File: src/rtl/resta_serial.sv
// Sequential add/subtract unit: K-bit slice adder reused over M/K cycles,
// start/done handshake, registered result and NZCV flags.
module resta_serial #(
  parameter int unsigned M = 4,
  parameter int unsigned K = 1
) (
  input  logic         clk,
  input  logic         rst_n,
  input  logic         start,
  input  logic         mode,
  input  logic [M-1:0] A,
  input  logic [M-1:0] B,
  output logic         busy,
  output logic         done,
  output logic [M-1:0] R,
  output logic         N,
  output logic         Z,
  output logic         C,
  output logic         V
);

  generate
    if (M < 2 || K < 1 || K > M || (M % K) != 0) begin : g_param_check
      $error("resta_serial: invalid parameters M=%0d K=%0d", M, K);
    end
  endgenerate

  localparam int unsigned SLICES = M / K;
  localparam int unsigned CW     = (SLICES > 1) ? $clog2(SLICES) : 1;

  typedef enum logic {IDLE, RUN} state_t;

  state_t         state_q, state_d;
  logic [M-1:0]   a_q, b_q;
  logic [M-1:0]   a_next;
  logic           c_q;
  logic           sa_q, sb_q, mode_q;
  logic [CW-1:0]  cnt_q;
  logic [K:0]     sum;
  logic           last;
  logic [M-1:0]   r_q;
  logic           n_q, z_q, c_flag_q, v_q, done_q;

  assign sum  = {1'b0, a_q[K-1:0]} + {1'b0, b_q[K-1:0]} + {{K{1'b0}}, c_q};
  // a_q doubles as the partial-result register: sums enter from the MSB side
  // as operand bits leave from the LSB side, so after M/K slices it holds R.
  assign a_next = M'({sum[K-1:0], a_q} >> K);
  assign last   = (cnt_q == CW'(SLICES - 1));

  // State register
  always_ff @(posedge clk or negedge rst_n) begin
    if (!rst_n) state_q <= IDLE;
    else        state_q <= state_d;
  end

  // Next-state logic
  always_comb begin
    state_d = state_q;
    unique case (state_q)
      IDLE: if (start) state_d = RUN;
      RUN:  if (last)  state_d = IDLE;
      default:         state_d = IDLE;
    endcase
  end

  // Output logic
  always_comb begin
    busy = (state_q == RUN);
    done = done_q;
    R    = r_q;
    N    = n_q;
    Z    = z_q;
    C    = c_flag_q;
    V    = v_q;
  end

  // Datapath
  always_ff @(posedge clk or negedge rst_n) begin
    if (!rst_n) begin
      a_q      <= '0;
      b_q      <= '0;
      c_q      <= 1'b0;
      sa_q     <= 1'b0;
      sb_q     <= 1'b0;
      mode_q   <= 1'b0;
      cnt_q    <= '0;
      r_q      <= '0;
      n_q      <= 1'b0;
      z_q      <= 1'b0;
      c_flag_q <= 1'b0;
      v_q      <= 1'b0;
      done_q   <= 1'b0;
    end else begin
      done_q <= 1'b0;
      unique case (state_q)
        IDLE: begin
          if (start) begin
            a_q    <= A;
            b_q    <= mode ? B : ~B;
            c_q    <= ~mode;
            sa_q   <= A[M-1];
            sb_q   <= B[M-1];
            mode_q <= mode;
            cnt_q  <= '0;
          end
        end
        RUN: begin
          a_q   <= a_next;
          b_q   <= b_q >> K;
          c_q   <= sum[K];
          cnt_q <= cnt_q + 1'b1;
          if (last) begin
            r_q      <= a_next;
            n_q      <= a_next[M-1];
            z_q      <= (a_next == '0);
            c_flag_q <= mode_q ? sum[K] : ~sum[K];
            v_q      <= mode_q ? ((sa_q == sb_q) && (a_next[M-1] != sa_q))
                               : ((sa_q != sb_q) && (a_next[M-1] != sa_q));
            done_q   <= 1'b1;
          end
        end
        default: ;
      endcase
    end
  end

endmodule

File: config.mk
export PLATFORM = ihp-sg13g2
export DESIGN_NAME = resta_serial
export DESIGN_NICKNAME = d
export VERILOG_FILES = /design/src/rtl/resta_serial.sv
export SDC_FILE = /design/constraint.sdc
export NUM_CORES = 1
export LEC_CHECK = 0
export BUFFER_PORTS_ARGS = -buffer_cell sg13g2_buf_4
export CAP_MARGIN = 30
export CORE_AREA = 20 20 85 88
export CTS_CLUSTER_SIZE = 8
export DETAILED_ROUTE_END_ITERATION = 8
export DIE_AREA = 0 0 105 108
export PLACE_DENSITY_LB_ADDON = 0.08
export SYNTH_ARGS = -nofsm -noshare
export SYNTH_HDL_FRONTEND = slang
export SYNTH_SLANG_ARGS = --single-unit
File: constraint.sdc
create_clock -name clk -period 1.7 [get_ports clk]
set_input_delay 0 -clock clk [delete_from_list [all_inputs] [get_ports clk]]
set_output_delay 0 -clock clk [all_outputs]
set_load 0.03 [all_outputs]
==> results.ini, run 1 <==
[outcome]
outcome=finished clean

[clocking]
worstSkewPairLatency_ns=0.20
clk_root_buffer_cell=sg13g2_buf_2
cts.sinks=23
cts.clk_slew.worst_paths_ns=0.07
cts-resized-gates=0
post-cts-setup-buffers=0
cts_htree_levels=2
tritoncts=built
number_of_clock_buffers_inserted_by_tritoncts=5
cts-root-to-sink-buffers=2
cts_hold_buf=3

[global_routing]
grt_antenna_before_repair=0
grt-ovfl-total=0
grt_pass1_vias=796
gr-usage-all-layers=0.0408
grt_max_degree=9
grt_first_pass_wirelength_um=5000

[logic_synthesis]
synth_top_cell_area_share=0.578
postSynthAreaPerCell_um2=18.6
synth_seq_cells=23
synth.yosys.seq_area_share=0.578
yosys_warning_total=1
syn_nets=117
number_of_distinct_library_cells_after_synthesis=20
most_numerous_cell_in_the_yosys_netlist=sg13g2_dfrbpq_1
syn-instance-count=105
synth-main-ff-cell=sg13g2_dfrbpq_1
netlist_top_cells_area=sg13g2_dfrbpq_1 58%, sg13g2_mux2_1 5.6%, sg13g2_o21ai_1 5.1%, sg13g2_nand2_1 4.5%, sg13g2_xnor2_1 4.5%
netlist.top_cell.by_area=sg13g2_dfrbpq_1
ys_top_cells_by_count=23 x sg13g2_dfrbpq_1, 12 x sg13g2_nand2_1, 11 x sg13g2_o21ai_1, 9 x sg13g2_a21oi_1, 8 x sg13g2_nor2b_1
synthesis.area_mm2=0.00195

[timing]
fin_worst_skew_ns=0.0124
slew_violations=0
drv_fanout=0
hold_violations=0
tightest_slew_ns=0.231
maxSlewHeadroom=0.908
rsz0062_at_grt=no
fmax_mhz=957
setup_total_neg_slack_ns=0
fin_crit_sh=0.615
setup_viol=0
setup_ws_ns=0.655
finalCriticalPeriod_ns=1.05

[die]
tapCellCount=0
floorplan.die_area_mm2=0.0113
row_count=17
dieWidth_um=105
floorplan.initialDensity=0.468
die_height_um=108
num_io_pins=22
area_inside_the_core_boundary_mm2=0.00416

[flow_run]
max_cap_viol_count=0

[worst_setup_path]
path_cells=nand3_1 -> buf_1 -> or4_1 -> nand3_1
r2r_end=V
critPathRequiredTime_ns=1.77
critical_path.endpoint_type=register
worst_ep_arrival_time_ns=1.12
crit_fanout=8
worstRegToRegCells=4
crit_path_start_kind=register
slowest_stage_cell_cp=sg13g2_dfrbpq_1
rr_startpoint=busy
setup.worst_path.class=reg -> reg
critPathMaxStageDelay_ns=0.26
worst_path_most_repeated_cell=sg13g2_nand3_1
critical_path_buf_inv_count=1
worst-r2r-setup-slack_ns=0.65
kind_of_cell_adding_the_most_delay_to_the_critical_path=simple AND/OR/NAND/NOR gates

[place]
gp_congestion=0.480
buffer_ports.inserted=21
dpl.hpwl_um=2420
post_place_worst_slack_ns=0.667

[layout]
post-route-util=0.571
finalNetCount=152
n_antenna_cell=0
syn_to_final_growth_pct=22.0
drive_gt1_frac=0.187

[power]
post-layout-total-power_w=0.00193
pwr_density_cell_mw_per_mm2=811
leakage_nw=125
worst_ir_drop_vdd_v=0.00583

[route]
number_of_design_rule_violations_left_after_detail_routing=0
route.antenna.remaining_nets=0
first_iter_violations=19
detail_route.vias_per_cell=5.55
tritonroute_pass_1_iters=3
avgRoutedWirePerCell_um=21.8
detail_route.wirelength_um=3040
num_vias=772

[min_path]
hold_path_class=in -> reg
min_path_cells=3
hold_end=a_q[0]
min_from=A[0]

power by group:
part	switching [W]	internal [W]	total (W)
clock network	0.000105	0.0000606	0.000165
registers	0.000110	0.00105	0.00116
logic	0.000299	0.000301	0.000601
total	0.000514	0.00141	0.00193
metal layers:
layer	routed length (um)	up-vias	track usage
Metal1	-	437	-
Metal2	1750	333	0.108
Metal3	1270	2	0.0606
Metal4	18	0	0
Metal5	0	-	0
layout make-up:
class | instances | area [um^2]
clock inverter | 1 | 5.44
clock buffer | 5 | 45.4
fill | 229 | 1790
inverter | 5 | 27.2
multi-input combinational | 71 | 737
timing repair buffer | 34 | 435
sequential | 23 | 1130
worst reg2reg max path: cells and delay by family, from the launching register on:
family / cells / stage delay [ns]
flip-flops: 1 / 0.26
buffers and inverters: 1 / 0.19
AND/OR/NAND/NOR: 3 / 0.49
cell usage in the layout, fill, tap and decap left out:
master                Yosys  layout
sg13g2_or2_1              1       1
sg13g2_o21ai_1           11      11
sg13g2_buf_4              2      21
sg13g2_dfrbpq_1          23      23
sg13g2_nand2b_1           4       4
sg13g2_dlygate4sd3_1      0       4
sg13g2_xor2_1             3       3
sg13g2_a21oi_1            9       9
sg13g2_nor4_1             1       1
sg13g2_mux2_1             6       6
sg13g2_buf_2              0       5
sg13g2_inv_1              5       6
sg13g2_buf_1              4       9
sg13g2_nand3_1            2       2
sg13g2_nand4_1            1       1
sg13g2_nor2_1             3       3
sg13g2_nor2b_1            8       8
sg13g2_nand2_1           12      12
sg13g2_a21o_1             1       1
sg13g2_or4_1              1       1
sg13g2_xnor2_1            6       6
sg13g2_a22oi_1            2       2
registers in the layout, indices dropped and copies added, names as in the netlist:
| register | flops |
|---|---|
| R | 4 |
| cnt_q | 2 |
| busy | 1 |
| mode_q | 1 |
| c_q | 1 |
| V | 1 |
| Z | 1 |
| b_q | 4 |
| done | 1 |
| sa_q | 1 |
| C | 1 |
| sb_q | 1 |
| a_q | 4 |
kinds of logic (layout without fill, tap and decap cells):
group,count (synthesis),count (layout),share of synthesized area
AO/OA/AOI/OAI,23,23,0.111
XOR/XNOR,9,9,0.0670
buffers and inverters,11,45,0.0438
flip-flops,23,23,0.578
multiplexers,6,6,0.0559
AND/OR/NAND/NOR,33,33,0.144
through the flow:
| step | hold slack, ns | area, um^2 | cells |
|---|---|---|---|
| finish | 0.00718 | 2380 | 139 |
| detailed placement | 0.172 | 2260 | 129 |
| global placement | 0.168 | 2260 | 129 |
| global route | 0.00314 | 2380 | 139 |
| CTS | 0.00296 | 2360 | 138 |
| floorplan | 0.0956 | 1950 | 105 |
how the worst max path moves through the flow:
| stage | depth (start not counted) | slack (ns) | endpoint | from |
|---|---|---|---|---|
| floorplan | 5 | 0.83 | Z | busy |
| global placement | 4 | 0.71 | V | busy |
| detailed placement | 4 | 0.67 | V | busy |
| CTS | 4 | 0.65 | V | busy |
| global route | 5 | 0.54 | V | busy |
| finish | 4 | 0.65 | V | busy |
No activity file was read; power rests on OpenSTA's default activity.
==> run 2: changes to the inputs <==
==> constraint.sdc (replaced) <==
create_clock -name clk -period 1 [get_ports clk]
set_input_delay 0 -clock clk [delete_from_list [all_inputs] [get_ports clk]]
set_output_delay 0 -clock clk [all_outputs]
set_load 0.03 [all_outputs]
==> run 2 against run 1 <==
Final cell count grew 2.2%; clock power grew 78%; utilization grew 1.2 points; sequential power grew 70%; maximum frequency grew 17%; global-route usage grew 0.32 points; sequential cell count is the same; critical path type unchanged; critical endpoint unchanged; largest power group unchanged; highest routed layer unchanged.
==> results.ini, run 2 (synthesis results as in run 1) <==
[route]
first_iter_violations=61
detail_route.vias_per_cell=5.63
route.antenna.remaining_nets=0
wl_metal2_um=1820
metal3RoutedLength_um=1450
detail_route.wirelength_um=3310
number_of_design_rule_violations_left_after_detail_routing=0
tritonroute_pass_1_iters=4
wl_metal4_um=46
avgRoutedWirePerCell_um=23.3
num_vias=800

[clocking]
post-cts-setup-buffers=0
number_of_clock_buffers_inserted_by_tritoncts=5
tritoncts=built
worstSkewPairLatency_ns=0.20
cts.sinks=23
cts.clk_slew.worst_paths_ns=0.07
cts-resized-gates=0
cts-root-to-sink-buffers=2
clk_root_buffer_cell=sg13g2_buf_2
cts_htree_levels=2

[timing]
holdWs_ns=0.0488
fin_crit_sh=0.894
fin_worst_skew_ns=0.00860
drv_fanout=0
fmax_mhz=1120
finalCriticalPeriod_ns=0.894
tightest_slew_ns=0.210
maxSlewHeadroom=0.916
rsz0062_at_grt=no
setup_viol=0
hold_violations=0
slew_violations=0
setup_total_neg_slack_ns=0

[layout]
most_common_cell_after_layout_fill_and_taps_aside=sg13g2_dfrbpq_1
n_antenna_cell=0
num-fill-cells=220
layout.cells.most_common_list=23 x sg13g2_dfrbpq_1, 21 x sg13g2_buf_4, 12 x sg13g2_nand2_1
finalNetCount=155
final_design_instance_area_without_fill_mm2=0.00243
syn_to_final_growth_pct=24.6
drive_gt1_frac=0.190

[worst_setup_path]
critical_path_buf_inv_count=0
kind_of_cell_adding_the_most_delay_to_the_critical_path=XOR/XNOR gates
crit_path_start_kind=register
path_cells=xor2_1 -> xnor2_1 -> nand4_1 -> nand3_1
slowest_stage_cell_cp=sg13g2_dfrbpq_1
critPathRequiredTime_ns=1.09
critPathMaxStageDelay_ns=0.23
setup.worst_path.class=reg -> reg
critical_path.endpoint_type=register
crit_fanout=5
worst_ep_arrival_time_ns=0.98

[outcome]
outcome=finished clean

[die]
tapCellCount=0
row_count=17
dieWidth_um=105
die_height_um=108
floorplan.die_area_mm2=0.0113
area_inside_the_core_boundary_mm2=0.00416
num_io_pins=22
floorplan.initialDensity=0.468

[global_routing]
grt_first_pass_wirelength_um=5340
grt_max_degree=9
grt-ovfl-total=0
gr-usage-all-layers=0.0440
grt_pass1_vias=855
grt_antenna_before_repair=0

[place]
postPlaceCellArea_mm2=0.00226
gp_congestion=0.478
dpl.hpwl_um=2460
buffer_ports.inserted=21

[power]
worst_ir_drop_vdd_v=0.00983
pwr_density_cell_mw_per_mm2=1360
leakage_nw=125

[min_path]
hold_path_class=in -> reg

[flow_run]
max_cap_viol_count=0

[run 2: changes by cell type in the layout (fill, tap and decap cells not counted)]
cell	change
sg13g2_dlygate4sd3_1	+3
sg13g2_buf_1	-1
sg13g2_buf_2	+1
[run 2: layer usage]
layer | global-route usage | share of wire
Metal5 | 0 | 0
Metal4 | 0 | 0.014
Metal3 | 0.0687 | 0.44
Metal2 | 0.112 | 0.55
[run 2: per-stage QoR]
step / worst slack (ns) / total power, W / utilization / instances
after CTS: 0.0909 / 0.00334 / 0.575 / 140
after floorplan: 0.126 / 0.00266 / - / 105
final: 0.106 / 0.00331 / 0.583 / 142
after global routing: 0.0437 / 0.00350 / 0.583 / 142
after global placement: 0.134 / 0.00302 / 0.543 / 129
after detailed placement: 0.115 / 0.00304 / 0.543 / 129
[run 2: layout make-up]
| class | count | area [um^2] | share of cell area |
|---|---|---|---|
| sequential | 23 | 1130 | 0.464 |
| multi-input combinational | 71 | 737 | 0.303 |
| timing repair buffer | 37 | 486 | 0.200 |
| clock buffer | 5 | 45.4 | 0.0187 |
| inverter | 5 | 27.2 | 0.0112 |
| clock inverter | 1 | 5.44 | 0.00224 |
[run 2: power by group]
| part | internal (W) | total (W) | switching [W] |
|---|---|---|---|
| logic | 0.000522 | 0.00105 | 0.000524 |
| clock network | 0.000103 | 0.000293 | 0.000190 |
| registers | 0.00179 | 0.00197 | 0.000186 |
| total | 0.00241 | 0.00331 | 0.000899 |
[run 2: path summary, 6_finish.rpt]
kind,to,depth (start not counted),from,slack [ns]
worst max-delay path,V,4,c_q,0.11
worst min-delay path,cnt_q[0],3,start,0.05
min in group asynchronous,b_q[2],2,rst_n,0.34
worst min register to register,b_q[0],2,b_q[1],0.30
max in group asynchronous,Z,3,rst_n,0.37
worst max register to register,V,4,c_q,0.11
[run 2: worst reg2reg max path, stage delays in order, from the launching register on]
cell and delay [ns]:
sg13g2_dfrbpq_1 0.23, sg13g2_xor2_1 0.13, sg13g2_xnor2_1 0.20, sg13g2_nand4_1 0.15, sg13g2_nand3_1 0.06
[run 2: timing repair]
| item | CTS | global route |
|---|---|---|
| hold buffers | 5 | 2 |
| setup endpoints to repair | 0 | 0 |
| endpoints found under the hold margin | 6 | 2 |
==> run 3: changes to the inputs <==
--- a/config.mk
+++ b/config.mk
@@ -12,6 +12,7 @@
 export DETAILED_ROUTE_END_ITERATION = 8
 export DIE_AREA = 0 0 105 108
 export PLACE_DENSITY_LB_ADDON = 0.08
+export SETUP_SLACK_MARGIN = 0.4
 export SYNTH_ARGS = -nofsm -noshare
 export SYNTH_HDL_FRONTEND = slang
 export SYNTH_SLANG_ARGS = --single-unit
==> run 3 against run 2 <==
Power is 17% higher; routed wire length is 8.6% higher; non-clock buffer count is 13 higher; largest cell class unchanged; critical endpoint is now c_q; highest routed layer unchanged; critical path type unchanged; final cell count is 11% higher.
==> results.ini, run 3 (synthesis results as in run 1) <==
[clocking]
cts-root-to-sink-buffers=2
number_of_clock_buffers_inserted_by_tritoncts=5
worstSkewPairLatency_ns=0.21
cts.sinks=23
clk_root_buffer_cell=sg13g2_buf_2
cts.clk_slew.worst_paths_ns=0.07
tritoncts=built
cts_htree_levels=2

[worst_setup_path]
worstRegToRegCells=6
path_cells=buf_2 -> o21ai_1 -> nand2_2 -> buf_1 -> buf_1 -> a21o_1
critical_path.endpoint_type=register
rr_startpoint=b_q[0]
critical_path_depth=6
kind_of_cell_adding_the_most_delay_to_the_critical_path=buffers and inverters
worst_path_most_repeated_cell=sg13g2_buf_1
crit_path_start_kind=register
critical_path.startpoint=b_q[0]
slowest_stage_cell_cp=sg13g2_dfrbpq_2
crit_fanout=3
worst_ep_arrival_time_ns=0.96
critical_path_buf_inv_count=3
setup.worst_path.class=reg -> reg
r2r_end=c_q
critPathRequiredTime_ns=1.10
critPathMaxStageDelay_ns=0.21
worst-r2r-setup-slack_ns=0.14

[timing]
rsz0062_at_grt=yes
finalCriticalPeriod_ns=0.860
fmax_mhz=1160
tightest_slew_ns=0.248
drv_fanout=0
setup_viol=0
maxSlewHeadroom=0.901
hold_violations=0
fin_crit_sh=0.860
setup_total_neg_slack_ns=0
slew_violations=0
setup_ws_ns=0.140
fin_worst_skew_ns=0.00794

[place]
buffer_ports.inserted=21
gp_congestion=0.468
dpl.cell_count=130
post_place_worst_slack_ns=0.145
dpl.hpwl_um=2380

[layout]
most_common_cell_after_layout_fill_and_taps_aside=sg13g2_buf_4
final_cells=157
n_antenna_cell=0
syn_to_final_growth_pct=41.0
finalNetCount=168
layout.cells.most_common_list=20 x sg13g2_buf_4, 15 x sg13g2_dfrbpq_1, 14 x sg13g2_buf_1
drive_gt1_frac=0.350

[route]
first_iter_violations=38
detail_route.wirelength_um=3600
detail_route.vias_per_cell=5.53
route.antenna.remaining_nets=0
tritonroute_pass_1_iters=2
avgRoutedWirePerCell_um=22.9
number_of_design_rule_violations_left_after_detail_routing=0
num_vias=868

[global_routing]
grt_first_pass_wirelength_um=5670
grt-ovfl-total=0
grt_antenna_before_repair=0
grt_pass1_vias=916
grt_max_degree=9
gr-usage-all-layers=0.0463

[min_path]
hold_path_class=in -> reg
min_path_cells=3
hold_end=a_q[1]
min_from=A[1]

[flow_run]
max_cap_viol_count=0

[die]
num_io_pins=22
area_inside_the_core_boundary_mm2=0.00416
tapCellCount=0
floorplan.die_area_mm2=0.0113
dieWidth_um=105
die_height_um=108
floorplan.initialDensity=0.468
row_count=17

[power]
pwr_density_cell_mw_per_mm2=1420
leakage_nw=111
worst_ir_drop_vdd_v=0.00852

[outcome]
outcome=finished clean

-- run 3: changes by cell type in the layout (fill, tap and decap cells not counted), moves of 3 or more --
cell / delta
sg13g2_dfrbpq_1: -8
sg13g2_buf_8: +4
sg13g2_dfrbpq_2: +8
sg13g2_buf_1: +6
sg13g2_dlygate4sd3_1: -3
sg13g2_buf_16: +3
sg13g2_buf_2: +6
sg13g2_nand2_1: -3
sg13g2_nand2_2: +3
-- run 3: per-stage QoR --
step	power, W	utilization	hold WS, ns	area [um^2]
2_1_floorplan	0.00268	-	0.0956	1970
3_3_place_gp	0.00304	0.549	0.167	2290
3_5_place_dp	0.00305	0.549	0.171	2290
4_1_cts	0.00369	0.629	0.00384	2620
5_1_grt	0.00410	0.660	0.000625	2750
6_report	0.00389	0.660	0.0110	2750
-- run 3: cell type report --
cell class	instances	area, um^2
Fill cell	204	1420
Clock inverter	1	5.44
Timing Repair Buffer	50	737
Clock buffer	7	59.9
Sequential cell	23	1140
Inverter	5	32.7
Multi-Input combinational cell	71	771
-- run 3: what timing repair did --
item                                    4_1_cts  5_1_grt
endpoints found under the hold margin         4        0
setup buffers                                11        4
endpoints found under the setup margin       23       24
hold buffers                                  4        0
pin swaps                                     6       11
resized for setup                            22       14
-- run 3: how the worst max path moves through the flow --
| stage | to | slack, ns |
|---|---|---|
| 2_1_floorplan | Z | 0.21 |
| 3_3_place_gp | V | 0.16 |
| 3_5_place_dp | V | 0.15 |
| 4_1_cts | V | 0.16 |
| 5_1_grt | C | 0.09 |
| 6_report | c_q | 0.14 |
-- run 3: worst reg2reg max path, stage by stage, from the launching register on --
cell and delay [ns]:
sg13g2_dfrbpq_2 0.21, sg13g2_buf_2 0.09, sg13g2_o21ai_1 0.12, sg13g2_nand2_2 0.09, sg13g2_buf_1 0.08, sg13g2_buf_1 0.07, sg13g2_a21o_1 0.11
-- run 3: routing by layer --
layer   GRT usage  vias to the layer above  wire length [um]
Metal1          -                      470                 -
Metal4          0                        0                23
Metal3     0.0699                        6              1480
Metal2      0.121                      392              2090
Metal5          0                        -                 0
-- run 3: power by group --
group	switching [W]	total, W	internal, W
registers	0.000179	0.00199	0.00181
logic	0.000673	0.00157	0.000902
clock network	0.000197	0.000322	0.000125
